## src/rtl/alu_src_pkg.sv

```systemverilog
// Shared constants for the ALU operand-B stage: lane numbers, forward codes, state type.
package alu_src_pkg;

    localparam int SRC_RD2   = 0;
    localparam int SRC_EXT   = 1;
    localparam int SRC_PC4   = 2;
    localparam int SRC_SHAMT = 3;

    localparam logic [1:0] FWD_NONE = 2'b00;
    localparam logic [1:0] FWD_EM   = 2'b01;
    localparam logic [1:0] FWD_MW   = 2'b10;

    typedef enum logic {
        ST_EMPTY = 1'b0,
        ST_FULL  = 1'b1
    } stage_state_e;

endpackage

```

## src/rtl/fwd_select.sv

```systemverilog
// Lane-0 forwarding: the EM write beats the MW write; register 0 never forwards.
module fwd_select
    import alu_src_pkg::*;
#(
    parameter int WIDTH = 32,
    parameter int REGW  = 5
) (
    input  logic [REGW-1:0]  rt_addr_i,
    input  logic [WIDTH-1:0] lane0_i,
    input  logic             em_wr_en_i,
    input  logic [REGW-1:0]  em_wr_addr_i,
    input  logic [WIDTH-1:0] em_wr_data_i,
    input  logic             mw_wr_en_i,
    input  logic [REGW-1:0]  mw_wr_addr_i,
    input  logic [WIDTH-1:0] mw_wr_data_i,
    output logic [WIDTH-1:0] data_o,
    output logic [1:0]       hit_o
);

    // Priority compare: youngest pending write (EM) first, then MW, else register file value.
    always_comb begin
        data_o = lane0_i;
        hit_o  = FWD_NONE;
        if (rt_addr_i != '0) begin
            if (em_wr_en_i && (em_wr_addr_i == rt_addr_i)) begin
                data_o = em_wr_data_i;
                hit_o  = FWD_EM;
            end else if (mw_wr_en_i && (mw_wr_addr_i == rt_addr_i)) begin
                data_o = mw_wr_data_i;
                hit_o  = FWD_MW;
            end
        end
    end

endmodule

```

## src/rtl/alu_operand_b_stage.sv

```systemverilog
// Operand-B source mux with lane-0 forwarding, captured in a one-entry valid/ready register.
module alu_operand_b_stage #(
    parameter  int WIDTH = 32,
    parameter  int NSRC  = 4,
    parameter  int REGW  = 5,
    localparam int SELW  = $clog2(NSRC)
) (
    input  logic                  clk,
    input  logic                  reset_n,
    input  logic                  in_valid,
    output logic                  in_ready,
    input  logic [SELW-1:0]       alu_src,
    input  logic [NSRC*WIDTH-1:0] src_data,
    input  logic [REGW-1:0]       rt_addr,
    input  logic                  em_wr_en,
    input  logic [REGW-1:0]       em_wr_addr,
    input  logic [WIDTH-1:0]      em_wr_data,
    input  logic                  mw_wr_en,
    input  logic [REGW-1:0]       mw_wr_addr,
    input  logic [WIDTH-1:0]      mw_wr_data,
    input  logic                  flush,
    output logic                  out_valid,
    input  logic                  out_ready,
    output logic [WIDTH-1:0]      alu_b,
    output logic [1:0]            fwd_hit
);

    import alu_src_pkg::*;

    logic [WIDTH-1:0] fwd_data;
    logic [1:0]       fwd_code;
    logic [WIDTH-1:0] mux_data;
    logic [1:0]       mux_hit;
    logic             load;
    stage_state_e     state_q, state_d;
    logic [WIDTH-1:0] alu_b_q, alu_b_d;
    logic [1:0]       hit_q, hit_d;

    fwd_select #(
        .WIDTH (WIDTH),
        .REGW  (REGW)
    ) u_fwd_select (
        .rt_addr_i    (rt_addr),
        .lane0_i      (src_data[WIDTH-1:0]),
        .em_wr_en_i   (em_wr_en),
        .em_wr_addr_i (em_wr_addr),
        .em_wr_data_i (em_wr_data),
        .mw_wr_en_i   (mw_wr_en),
        .mw_wr_addr_i (mw_wr_addr),
        .mw_wr_data_i (mw_wr_data),
        .data_o       (fwd_data),
        .hit_o        (fwd_code)
    );

    // Lane select; a select beyond the last lane yields zero with no forward.
    always_comb begin
        mux_data = '0;
        mux_hit  = FWD_NONE;
        if (alu_src == SELW'(SRC_RD2)) begin
            mux_data = fwd_data;
            mux_hit  = fwd_code;
        end else begin
            for (int i = 1; i < NSRC; i++) begin
                if (alu_src == SELW'(i)) begin
                    mux_data = src_data[i*WIDTH +: WIDTH];
                end
            end
        end
    end

    assign out_valid = (state_q == ST_FULL);
    assign in_ready  = !out_valid || out_ready;
    assign load      = in_valid && in_ready && !flush;

    // Next state: flush wins over load and consume; otherwise load refills, consume drains.
    always_comb begin
        state_d = state_q;
        if (flush) begin
            state_d = ST_EMPTY;
        end else if (load) begin
            state_d = ST_FULL;
        end else if ((state_q == ST_FULL) && out_ready) begin
            state_d = ST_EMPTY;
        end
    end

    // Payload only changes on an accepted load; drain and flush leave it as last loaded.
    always_comb begin
        alu_b_d = alu_b_q;
        hit_d   = hit_q;
        if (load) begin
            alu_b_d = mux_data;
            hit_d   = mux_hit;
        end
    end

    // State register.
    always_ff @(posedge clk or negedge reset_n) begin
        if (!reset_n) begin
            state_q <= ST_EMPTY;
        end else begin
            state_q <= state_d;
        end
    end

    // Operand and forward-code registers.
    always_ff @(posedge clk or negedge reset_n) begin
        if (!reset_n) begin
            alu_b_q <= '0;
            hit_q   <= FWD_NONE;
        end else begin
            alu_b_q <= alu_b_d;
            hit_q   <= hit_d;
        end
    end

    assign alu_b   = alu_b_q;
    assign fwd_hit = hit_q;

endmodule
```

## config.mk

```make
export PLATFORM = asap7
export DESIGN_NAME = alu_operand_b_stage
export DESIGN_NICKNAME = d
export VERILOG_FILES = /design/src/rtl/alu_src_pkg.sv /design/src/rtl/fwd_select.sv /design/src/rtl/alu_operand_b_stage.sv
export SDC_FILE = /design/constraint.sdc
export NUM_CORES = 1
export LEC_CHECK = 0
export ABC_AREA = 1
export BUFFER_PORTS_ARGS = -buffer_cell BUFx2_ASAP7_75t_R
export CAP_MARGIN = 10
export CORE_ASPECT_RATIO = 2
export CORE_MARGIN = 2
export CORE_UTILIZATION = 50
export CORNER = TC
export DETAILED_ROUTE_END_ITERATION = 10
export HOLD_SLACK_MARGIN = 6.0
export PLACE_DENSITY_LB_ADDON = 0.05
export SLEW_MARGIN = 30
export SYNTH_ARGS = -nofsm -noshare
export SYNTH_HDL_FRONTEND = slang
export SYNTH_HIERARCHICAL = 1
export SYNTH_MINIMUM_KEEP_SIZE = 0
export SYNTH_SLANG_ARGS = --single-unit
```

## constraint.sdc

```tcl
# times in ps, capacitances in fF
create_clock -name clk -period 393 [get_ports clk]
set_input_delay 39.3 -clock clk [delete_from_list [all_inputs] [get_ports clk]]
set_output_delay 39.3 -clock clk [all_outputs]
set_load 1 [all_outputs]
```

# [After elaboration in Yosys (flattened, before gate mapping)]
# Cells that the tools add are included.
[op_classes] n_eq_ne=5 muxes=14 n_reduce_logical=11
[op_table] cell="32-bit 2-to-1 mux" n=7
[op_table] cell="5-bit == test" n=2
[op_table] cell="2-bit 2-to-1 mux" n=4
[op_table] cell="1-bit logical AND" n=5
[op_table] cell="5-bit nonzero test" n=1
[op_table] cell="2-bit == test (second input constant)" n=2
[op_table] cell="1-bit 2-to-1 mux" n=3
[op_table] cell="3-bit nonzero test" n=1
[op_table] cell="2-bit by 1-bit == test with 1-bit output (second input constant)" n=1
[op_table] cell="1-bit zero test" n=2
[op_table] cell="2-bit zero test" n=1
[op_table] cell="1-bit logical OR" n=1
[word_totals] register_bits=35 inputBits=216 out_inout_bits=36 word_cells=33

# [Depth between registers and ports, before layout]
# Gate-level depths: netlist (run 1).
[depth] depth_word=6 ltp_mapped=12 depth_no_buf=10

# [By module]
# Netlist (run 1), hierarchy kept.
[by_module_without_submodules] mod="alu_operand_b_stage" instances=1 cells_each=395 area_per_inst_um2=48.216 seq_area_each_um2=13.268
[by_module_without_submodules] mod="fwd_select" instances=1 cells_each=319 area_per_inst_um2=35.663 seq_area_each_um2=0.000

# [Worst setup path after synthesis (run 1)]
# OpenSTA, ideal clock, no wires.
[synth_timing] path_type="input -> register" from="input em_wr_addr[4]" to="register alu_b_q[13] (netlist: alu_b[13])" setup_ps=22.1 arrival_ps=237.2 t_required_ps=370.9 path_slack_ps=133.7 cell_stages=12 n_path_buf=2 cell_sequence="XNOR2x2 NAND2x1 NOR2x1 AOI21x1 BUFx6f BUFx12f NAND3x1 NAND2x2 NAND2x1 NAND2x1 NOR2x1 AOI21x1"
[synth_via] elab_chain_len=5
[synth_lines] item="start: declaration" line_no="alu_operand_b_stage.sv:16" source="input logic [REGW-1:0] em_wr_addr,"
[synth_lines] item="5-bit == test" line_no="fwd_select.sv:25" source="if (em_wr_en_i && (em_wr_addr_i == rt_addr_i)) begin"
[synth_lines] item="1-bit logical AND" line_no="fwd_select.sv:25"
[synth_lines] item="32-bit 2-to-1 mux" line_no="fwd_select.sv:25"
[synth_lines] item="32-bit 2-to-1 mux" line_no="fwd_select.sv:24" source="if (rt_addr_i != '0) begin"
[synth_lines] item="named net fwd_data[13]" line_no="alu_operand_b_stage.sv:30" source="logic [WIDTH-1:0] fwd_data;"
[synth_lines] item="32-bit 2-to-1 mux" line_no="alu_operand_b_stage.sv:59" source="if (alu_src == SELW'(SRC_RD2)) begin"
[synth_lines] item="end signal: assignment" line_no="alu_operand_b_stage.sv:112" source="alu_b_q <= alu_b_d;"
[synth_lines] item="end: declaration" line_no="alu_operand_b_stage.sv:36" source="logic [WIDTH-1:0] alu_b_q, alu_b_d;"
# The timed path passes the listed nets, and every way through them passes these cells.
# A chain may end at the register's enable or synchronous reset.

# [Worst setup path after layout (run 1)]
[layout_timing] from="register state_q (netlist: out_valid)" to="register alu_b_q[24] (netlist: alu_b[24])"
[layout_via] elab_chain_len=4
[layout_lines] item="start: declaration" line_no="alu_operand_b_stage.sv:35" source="stage_state_e state_q, state_d;"
[layout_lines] item="start signal: assignment" line_no="alu_operand_b_stage.sv:102" source="state_q <= state_d;"
[layout_lines] item="1-bit zero test" line_no="alu_operand_b_stage.sv:72" source="assign in_ready = !out_valid || out_ready;"
[layout_lines] item="1-bit logical OR" line_no="alu_operand_b_stage.sv:72"
[layout_lines] item="1-bit logical AND (2 in a row)" line_no="alu_operand_b_stage.sv:73" source="assign load = in_valid && in_ready && !flush;"
# No other way between the ends.

==> results of run 1 <==
==> repair_timing <==
item | CTS | global route
endpoints found under the hold margin | 10 | 0
setup buffers | 0 | 0
setup endpoints to repair | 0 | 0
hold buffers | 11 | 0
==> worst min path at each step <==
stage                             from  slack, ps   endpoint  depth (start not counted)
after floorplan                reset_n         18   alu_b[0]                          0
after global placement           flush         54  out_valid                          2
after detailed placement         flush         54  out_valid                          2
after CTS                 src_data[79]          6  alu_b[15]                          3
after global routing      src_data[79]          7  alu_b[15]                          3
final                     src_data[79]          6  alu_b[15]                          3
==> flip-flops by register name (all words and copies together), names as in the netlist <==
signal,cells
alu_b,32
out_valid,1
fwd_hit,2
==> through the flow <==
stage	util	worst slack (ps)	instance area [µm²]
5_1_grt	0.642	97.1	105
6_report	0.642	105	105
2_1_floorplan	-	134	85.4
4_1_cts	0.642	118	105
3_5_place_dp	0.631	57.4	104
3_3_place_gp	0.631	63.5	104
==> cell families (layout without fill, tap and decap cells) <==
| family | count (synthesis) | after routing | synth area share |
|---|---|---|---|
| and+or+nand+nor | 395 | 395 | 0.531 |
| xor gates and xnor gates | 15 | 15 | 0.0290 |
| buffers and inverters | 158 | 394 | 0.129 |
| other | 1 | 35 | 0.000521 |
| DFF | 35 | 35 | 0.158 |
| AOI/OAI and AO/OA | 110 | 110 | 0.152 |
==> placed cells by master (no fill, tap or decap), drive strengths merged, types with 2 or more instances in the layout <==
master / instances
INV: 107
AND2: 65
OAI21: 33
XOR2: 10
AO21: 2
TIEHI: 35
NOR2: 70
NAND3: 96
XNOR2: 5
BUF: 287
AND3: 56
DFFASRHQN: 35
AOI21: 75
NAND2: 105
==> routing by layer <==
| layer | vias up | track usage | share of wire |
|---|---|---|---|
| M6 | 2 | 0 | 0 |
| M3 | 424 | 0.198 | 0.47 |
| M7 | - | 0 | 0 |
| M5 | 4 | 0.0618 | 0.098 |
| M1 | 2746 | - | - |
| M4 | 125 | 0.0568 | 0.13 |
| M2 | 3417 | 0.171 | 0.30 |
==> worst reg2reg max path, stage by stage (launching register included) <==
cell and delay, ps:
DFFASRHQNx1 66, INVx3 14, NAND2x2 14, NAND2x2 55
BUFx10 59, NOR2x1 48, AOI21x1 15
==> power by group <==
part / leakage (nW) / switching (W) / internal (W) / total, W
sequential: 6.44 / 0.00000962 / 0.000114 / 0.000124
combinational: 69.8 / 0.000132 / 0.000110 / 0.000243
clock: 1.14 / 0.0000351 / 0.0000424 / 0.0000774
total: 77.4 / 0.000177 / 0.000267 / 0.000444
==> cell type report <==
| type | count | area (µm²) | share of cell area |
|---|---|---|---|
| clock buffer | 8 | 0.933 | 0.00886 |
| inverter | 107 | 4.77 | 0.0453 |
| multi-input combinational | 520 | 59.8 | 0.568 |
| sequential | 35 | 13.3 | 0.126 |
| tap | 134 | 3.91 | 0.0371 |
| tie | 35 | 1.53 | 0.0145 |
| timing repair buffer | 279 | 21.1 | 0.201 |
==> impl_metrics.tcl, run 1 <==
set metrics [dict create \
    outcome "finished, final reports clean" \
    worst_pin_slew_ps 170 \
    cap_violations 0 \
    final_cells 1118 \
    cp.depth 6 \
    fin_crit_sh 0.733 \
    final_nets 1199 \
    criticalPathCategory "flop to flop" \
    setup_viol 0 \
    htreeDepth 2 \
    slew_headroom 0.468 \
    start_kind "flop" \
    synth_area_leader_cell "NAND3x1" \
    crit_fanout 43 \
    die_area_um2 294 \
    yosysWarnings 33 \
    period_needed_ps 288 \
    clock_latency_ps 55 \
    yosysSeqAreaShare 0.158 \
    ys_ff_latch 35 \
    cts_tree "built" \
    synth.top_cells.by_area "NAND3x1, DFFASRHQNx1, AOI21x1" \
    crit_top_cell "NAND2x2" \
    power_w 0.000444 \
    finalSetupTns_ps 0 \
    r2r-start "out_valid" \
    cts_buffers 5 \
    synthCells 714 \
    grt_max_degree 55 \
    dp.cells 1099 \
    dieHeight_um 22.3 \
    yosys-top-cells-count "INVx1, NAND3x1, AOI21x1" \
    cts.sinks 35 \
    drc_errors 0 \
    rsz0062_at_grt "false" \
    drt-m2-wl_um 738 \
    ioPinCount 252 \
    cp-startpoint "out_valid" \
    fp-row-count 67 \
    gp_congestion 0.578 \
    initial_core_util 0.511 \
    fin_skew_ps 2.36 \
    crit_end "alu_b[24]" \
    clkTransAtPathRegs_ps 22 \
    max_stage_delay_ps 66 \
    core_area_um2 164 \
    crit_slowest_cell "DFFASRHQNx1" \
    synth_top_cell_area_share 0.184 \
    hold_viol 0 \
    critical_path_arrival_ps 326 \
    leakage_nw 77.4 \
    synthMostInstantiatedCell "INVx1" \
    drtIter0Drc 83 \
    r2r_slack_ps 105 \
    numPortBuffers 251 \
    cts_root_buf "BUFx4" \
    layout-drive-gt1-share 0.425 \
    p_per_area_mw_per_mm2 4220 \
    grtUsageTotal 0.0993 \
    synthFlopType "DFFASRHQNx1" \
    critPathCaptureType "flop" \
    post_cts_resize_count 0 \
    first_pass_iters 4 \
    num_antenna_cells 0 \
    wire_per_inst_um 2.18 \
    drt-total-wl_um 2440 \
    antenna_left 0 \
    cp_top_family "simple AND/OR/NAND/NOR gates" \
    ff2ff_path_depth 6 \
    worst_hold_slack_ps 5.98 \
    max-clock-path-buffers 2 \
    vias 6718 \
    place_hpwl_um 2180 \
    grt-ovfl-total 0 \
    hold_class "input pin to flop" \
    final-max-slew-violation-count 0 \
    worstReg2RegEnd "alu_b[24]" \
    max-vdd-ir-drop_uv 1470 \
    synthToLayoutAreaGrowth_pct 25.5 \
    max_freq_mhz 3470 \
    grt_pass1_wl_um 3740 \
    wl_m4_um 322 \
    die_x_um 13.2 \
    async_reset_ff_frac 1.00 \
    viasPerCell 6.01 \
    synth_area_um2 83.9 \
    n_fill_cell 1036 \
    crit_required_ps 431 \
    path_cells "INVx3 > NAND2x2 > NAND2x2 > BUFx10 > NOR2x1 > AOI21x1" \
    path_buf_inv 2 \
    avgSynthCellArea_um2 0.117 \
    dr_wl_m3_um 1140 \
    grt_pass1_vias 6943 \
    synth_cell_types 27 \
]
Note: power is estimated with default switching activity, not from simulation.
==> run 2, diff against run 1 <==
Settings changed: CORE_UTILIZATION 50 to 47.
Clock period 393 ps to 235 ps, I/O delays scaled along.
==> run 2 against run 1 <==
Compared with the run above: first-iteration DRC count down 24%; hold slack better by 1.4 ps; clock skew down 0.31 ps; design area up 10%; sequential power up 67%; via count up 4.3%; die area up 4.8%.
==> impl_metrics.tcl, run 2 (same netlist as run 1, synthesis figures left out) <==
set metrics [dict create \
    outcome "finished, final reports clean" \
    crit_slowest_cell "XNOR2x2" \
    start_kind "input pin" \
    layout-drive-gt1-share 0.481 \
    pwr-share-seq 0.271 \
    grt_pass1_wl_um 3700 \
    final_nets 1296 \
    p_per_area_mw_per_mm2 6560 \
    dpl-instance-area_um2 107 \
    criticalPathCategory "input pin to flop" \
    gp_congestion 0.578 \
    hold_start "src_data[122]" \
    worstReg2RegEnd "alu_b[0]" \
    max_freq_mhz 4280 \
    critPathCaptureType "flop" \
    multi_input_area_um2 60.6 \
    crit_required_ps 273 \
    fin_crit_sh 0.994 \
    final-max-slew-violation-count 0 \
    n_fill_cell 1052 \
    core_area_um2 174 \
    cts_buffers 5 \
    largest_register_ffs 32 \
    critical_path_arrival_ps 272 \
    drtIter0Drc 63 \
    antenna_left 0 \
    grt_max_degree 36 \
    fin_skew_ps 2.05 \
    grt-ovfl-total 0 \
    ioPinCount 252 \
    clock_latency_ps 55 \
    cts.sinks 35 \
    final_cells 1218 \
    p_switching_w 0.000305 \
    slew_headroom 0.477 \
    fp-row-count 69 \
    cp-startpoint "rt_addr[3]" \
    numPortBuffers 251 \
    worst_pin_slew_ps 167 \
    hold_viol 0 \
    p_int_w 0.000457 \
    cap_violations 0 \
    drc_errors 0 \
    clkTransAtPathRegs_ps 21 \
    vias 7007 \
    r2r-start "out_valid" \
    hold_end "alu_b[26]" \
    fin_area_um2 116 \
    cts_root_buf "BUFx4" \
    rsz0062_at_grt "true" \
    viasPerCell 5.75 \
    max_stage_delay_ps 34 \
    layout_setup_ws_ps 1.37 \
    grt_pass1_vias 7046 \
    wire_per_inst_um 2.02 \
    max-clock-path-buffers 2 \
    die_x_um 13.4 \
    r2r_slack_ps 22 \
    final_cell_mix "BUFx2, INVx1, NAND3x1" \
    final_common_cell "BUFx2" \
    num_antenna_cells 0 \
    period_needed_ps 234 \
    dp.cells 1128 \
    max-vdd-ir-drop_uv 3560 \
    hold_path_depth 4 \
    grtUsageTotal 0.0933 \
    seqCellArea_um2 13.3 \
    place_hpwl_um 2110 \
    cts_tree "built" \
    worst_hold_slack_ps 7.35 \
    drt-total-wl_um 2460 \
    crit_fanout 7 \
    cp_top_family "simple AND/OR/NAND/NOR gates" \
    hold_class "input pin to flop" \
    initial_core_util 0.482 \
    dieHeight_um 22.9 \
    setup_viol 0 \
    comb_power_share 0.593 \
    htreeDepth 2 \
    path_buf_inv 3 \
    leakage_nw 94.3 \
    p_clk_frac 0.135 \
    synthToLayoutAreaGrowth_pct 38.6 \
    die_area_um2 308 \
    ff2ff_path_depth 6 \
    p_sw_frac 0.401 \
    first_pass_iters 4 \
    pre_cts_ws_ps -64.1 \
    path_cells "BUFx12f > XNOR2x2 > NAND2x1 > NOR2x1 > AOI21x1 > BUFx6f > BUFx16f > NAND3x1 > NAND2x2 > NAND2x1 > NAND2x1 > NOR2x1 > AOI21x1" \
    crit_top_cell "NAND2x1" \
]
-- run 2: per-stage QoR --
| stage | power [W] | util | setup TNS (ps) |
|---|---|---|---|
| floorplan | 0.000495 | - | -197 |
| global placement | 0.000629 | 0.615 | -1682 |
| detailed placement | 0.000631 | 0.615 | -1849 |
| CTS | 0.000756 | 0.652 | -0.0701 |
| global route | 0.000796 | 0.668 | -40.9 |
| finish | 0.000762 | 0.668 | 0 |
-- run 2: how the worst max path moves through the flow --
| stage | end | slack, ps | depth (start not counted) |
|---|---|---|---|
| 2_1_floorplan | alu_b[19] | -7 | 12 |
| 3_3_place_gp | alu_b[28] | -58 | 13 |
| 3_5_place_dp | alu_b[23] | -64 | 13 |
| 4_1_cts | alu_b[23] | -0.07 | 13 |
| 5_1_grt | alu_b[0] | -5 | 13 |
| 6_report | alu_b[1] | 1 | 13 |
-- run 2: power groups by stage --
stage | logic, W | clock network [W] | registers (W)
detailed placement | 0.000419 | 0 | 0.000212
CTS | 0.000443 | 0.000106 | 0.000207
global placement | 0.000417 | 0 | 0.000212
global route | 0.000477 | 0.000110 | 0.000209
floorplan | 0.000286 | 0 | 0.000209
finish | 0.000452 | 0.000103 | 0.000207
-- run 2: worst reg2reg max path, delay by kind of cell (launching register included) --
family                 cells  stage delay, ps
AND/OR/NAND/NOR            3              75
flip-flops                 1              64
buffers and inverters      2              46
AO/OA/AOI/OAI              1              12
-- run 2: timing repair --
item                                   CTS  global route
endpoints found under the hold margin   68             3
hold buffers                            76             1
resized for setup                        2            26
setup endpoints to repair                4            29
cloned                                   0             3
setup buffers                            0             3
pin swaps                                0            35
-- run 2: area by class of cell --
| type | instances | share of cell area |
|---|---|---|
| multi-input cells | 520 | 0.521 |
| inverters | 107 | 0.0410 |
| flip-flops and latches | 35 | 0.114 |
| repair buffers | 376 | 0.271 |
| well taps | 138 | 0.0346 |
| clock inverters | 1 | 0.000627 |
| clock buffers | 6 | 0.00502 |
| tie cells | 35 | 0.0132 |
-- run 2: routing by layer --
metal | track usage | wire length (µm) | vias to the layer above
M7 | 0 | 0 | -
M6 | 0 | 0 | 0
M5 | 0.0596 | 238 | 0
M4 | 0.0484 | 291 | 121
M3 | 0.175 | 1130 | 416
M2 | 0.178 | 800 | 3539
M1 | - | - | 2931
==> run 3, diff against run 2 <==
--- a/config.mk
+++ b/config.mk
@@ -16,4 +16,5 @@
 export HOLD_SLACK_MARGIN = 6.0
 export PLACE_DENSITY_LB_ADDON = 0.05
+export RECOVER_POWER = 50
 export SLEW_MARGIN = 30
 export SYNTH_ARGS = -nofsm -noshare
==> constraint.sdc (replaced) <==
# times in ps, capacitances in fF
create_clock -name clk -period 235 [get_ports clk]
set_input_delay 35.25 -clock clk [delete_from_list [all_inputs] [get_ports clk]]
set_output_delay 35.25 -clock clk [all_outputs]
set_load 1 [all_outputs]
==> run 3 against run 2 <==
Compared with the run above: design area down 3.9%; global-route usage about the same; register-to-register slack worse by 6 ps; combinational power down 4%.
==> impl_metrics.tcl, run 3 (same netlist as run 1, synthesis figures left out) <==
set metrics [dict create \
    ff2ff_path_depth 6 \
    die_x_um 13.4 \
    p_per_area_mw_per_mm2 6860 \
    max-clock-path-buffers 2 \
    post-route-util 0.642 \
    initial_core_util 0.482 \
    ioPinCount 252 \
    max-vdd-ir-drop_uv 2770 \
    cts_buffers 5 \
    numPortBuffers 251 \
    cts_root_buf "BUFx4" \
    criticalPathCategory "input pin to flop" \
    start_kind "input pin" \
    max_freq_mhz 4320 \
    top_usage_layer "M3" \
    rsz0062_at_grt "true" \
    drt-total-wl_um 2400 \
    cts.sinks 35 \
    period_needed_ps 231 \
    grt_pass1_wl_um 3620 \
    hold_viol 0 \
    gp_congestion 0.592 \
    power_w 0.000766 \
    crit_fanout 9 \
    final-max-slew-violation-count 0 \
    grt_pass1_vias 6859 \
    final_nets 1240 \
    outcome "finished, final reports clean" \
    synthToLayoutAreaGrowth_pct 33.3 \
    worst_hold_slack_ps 14.3 \
    hold_path_depth 4 \
    clock_latency_ps 55 \
    critPathCaptureType "flop" \
    place_hpwl_um 2130 \
    hold_class "input pin to flop" \
    final_common_cell "BUFx2" \
    num_antenna_cells 0 \
    m4_usage 0.0506 \
    drc_errors 0 \
    die_area_um2 308 \
    hold_start "src_data[110]" \
    layout-drive-gt1-share 0.455 \
    antenna_left 0 \
    worstReg2RegEnd "alu_b[16]" \
    dpl-instance-area_um2 108 \
    fin_skew_ps 2.12 \
    grtUsageTotal 0.0930 \
    vias 6823 \
    leakage_nw 88.3 \
    dieHeight_um 22.9 \
    clkTransAtPathRegs_ps 22 \
    r2r-start "out_valid" \
    fp-row-count 69 \
    fin_crit_sh 0.985 \
    slew_headroom 0.682 \
    n_fill_cell 1099 \
    core_area_um2 174 \
    cts_tree "built" \
    viasPerCell 5.87 \
    m3_usage 0.181 \
    grt-ovfl-total 0 \
    wire_per_inst_um 2.07 \
    worst_pin_slew_ps 102 \
    cap_violations 0 \
    grt_max_degree 43 \
    critical_path_arrival_ps 269 \
    setup_viol 0 \
    r2r_slack_ps 15 \
    use_m2 0.173 \
    finalSetupTns_ps 0 \
    first_pass_iters 4 \
    hold_end "alu_b[14]" \
    fin_area_um2 112 \
    final_cell_mix "BUFx2, INVx1, NAND3x1" \
    drtIter0Drc 92 \
    htreeDepth 2 \
    crit_required_ps 272 \
    largest_register_ffs 32 \
]
## run 3: layer usage
| metal | up-vias | wire length (µm) |
|---|---|---|
| M4 | 120 | 298 |
| M2 | 3466 | 778 |
| M6 | 6 | 0 |
| M7 | - | 0 |
| M1 | 2820 | - |
| M3 | 405 | 1110 |
| M5 | 6 | 216 |
## run 3: area by class of cell
type                    instances  area [µm²]  share of cell area
flip-flops and latches         35        13.3               0.119
well taps                     138        4.02              0.0360
clock buffers                   8       0.860             0.00770
inverters                     107        4.77              0.0427
repair buffers                320        26.7               0.239
multi-input cells             520        60.6               0.542
tie cells                      35        1.53              0.0137
## run 3: worst max path at each step
stage | startpoint | to | slack (ps) | depth (start not counted)
6_report | rt_addr[2] | alu_b[30] | 4 | 12
5_1_grt | rt_addr[2] | alu_b[31] | -4 | 12
4_1_cts | em_wr_addr[3] | alu_b[6] | 0.09 | 12
3_5_place_dp | rt_addr[0] | alu_b[6] | -66 | 12
3_3_place_gp | rt_addr[4] | alu_b[6] | -64 | 12
2_1_floorplan | em_wr_addr[4] | alu_b[19] | -19 | 12
## run 3: metrics by stage
stage               setup WS, ps  std cells
global route               -3.90       1163
detailed placement         -66.0       1137
finish                      3.55       1163
floorplan                  -19.0        748
CTS                       0.0876       1161
global placement           -63.7       1137
## run 3: where the power goes
group          total [W]  switching, W  internal, W
clock           0.000123     0.0000590    0.0000645
combinational   0.000436      0.000226     0.000210
sequential      0.000207     0.0000158     0.000191
## run 3: what timing repair did
action	4_1_cts	5_1_grt
hold buffers	14	0
pin swaps	13	23
hold endpoints to repair	23	0
resized for setup	30	3
setup endpoints to repair	8	29
cloned	2	1
setup buffers	0	1
## run 3: worst max-delay path: stages
cell and delay, ps:
BUFx2 20, XOR2x2 30, NOR2x2 26, INVx3 21
BUFx6f 28, OAI21x1 18, NAND3x1 13, NAND2x1 14
NAND2x1 12, NAND2x1 19, NOR2x1 14, AOI21x1 13
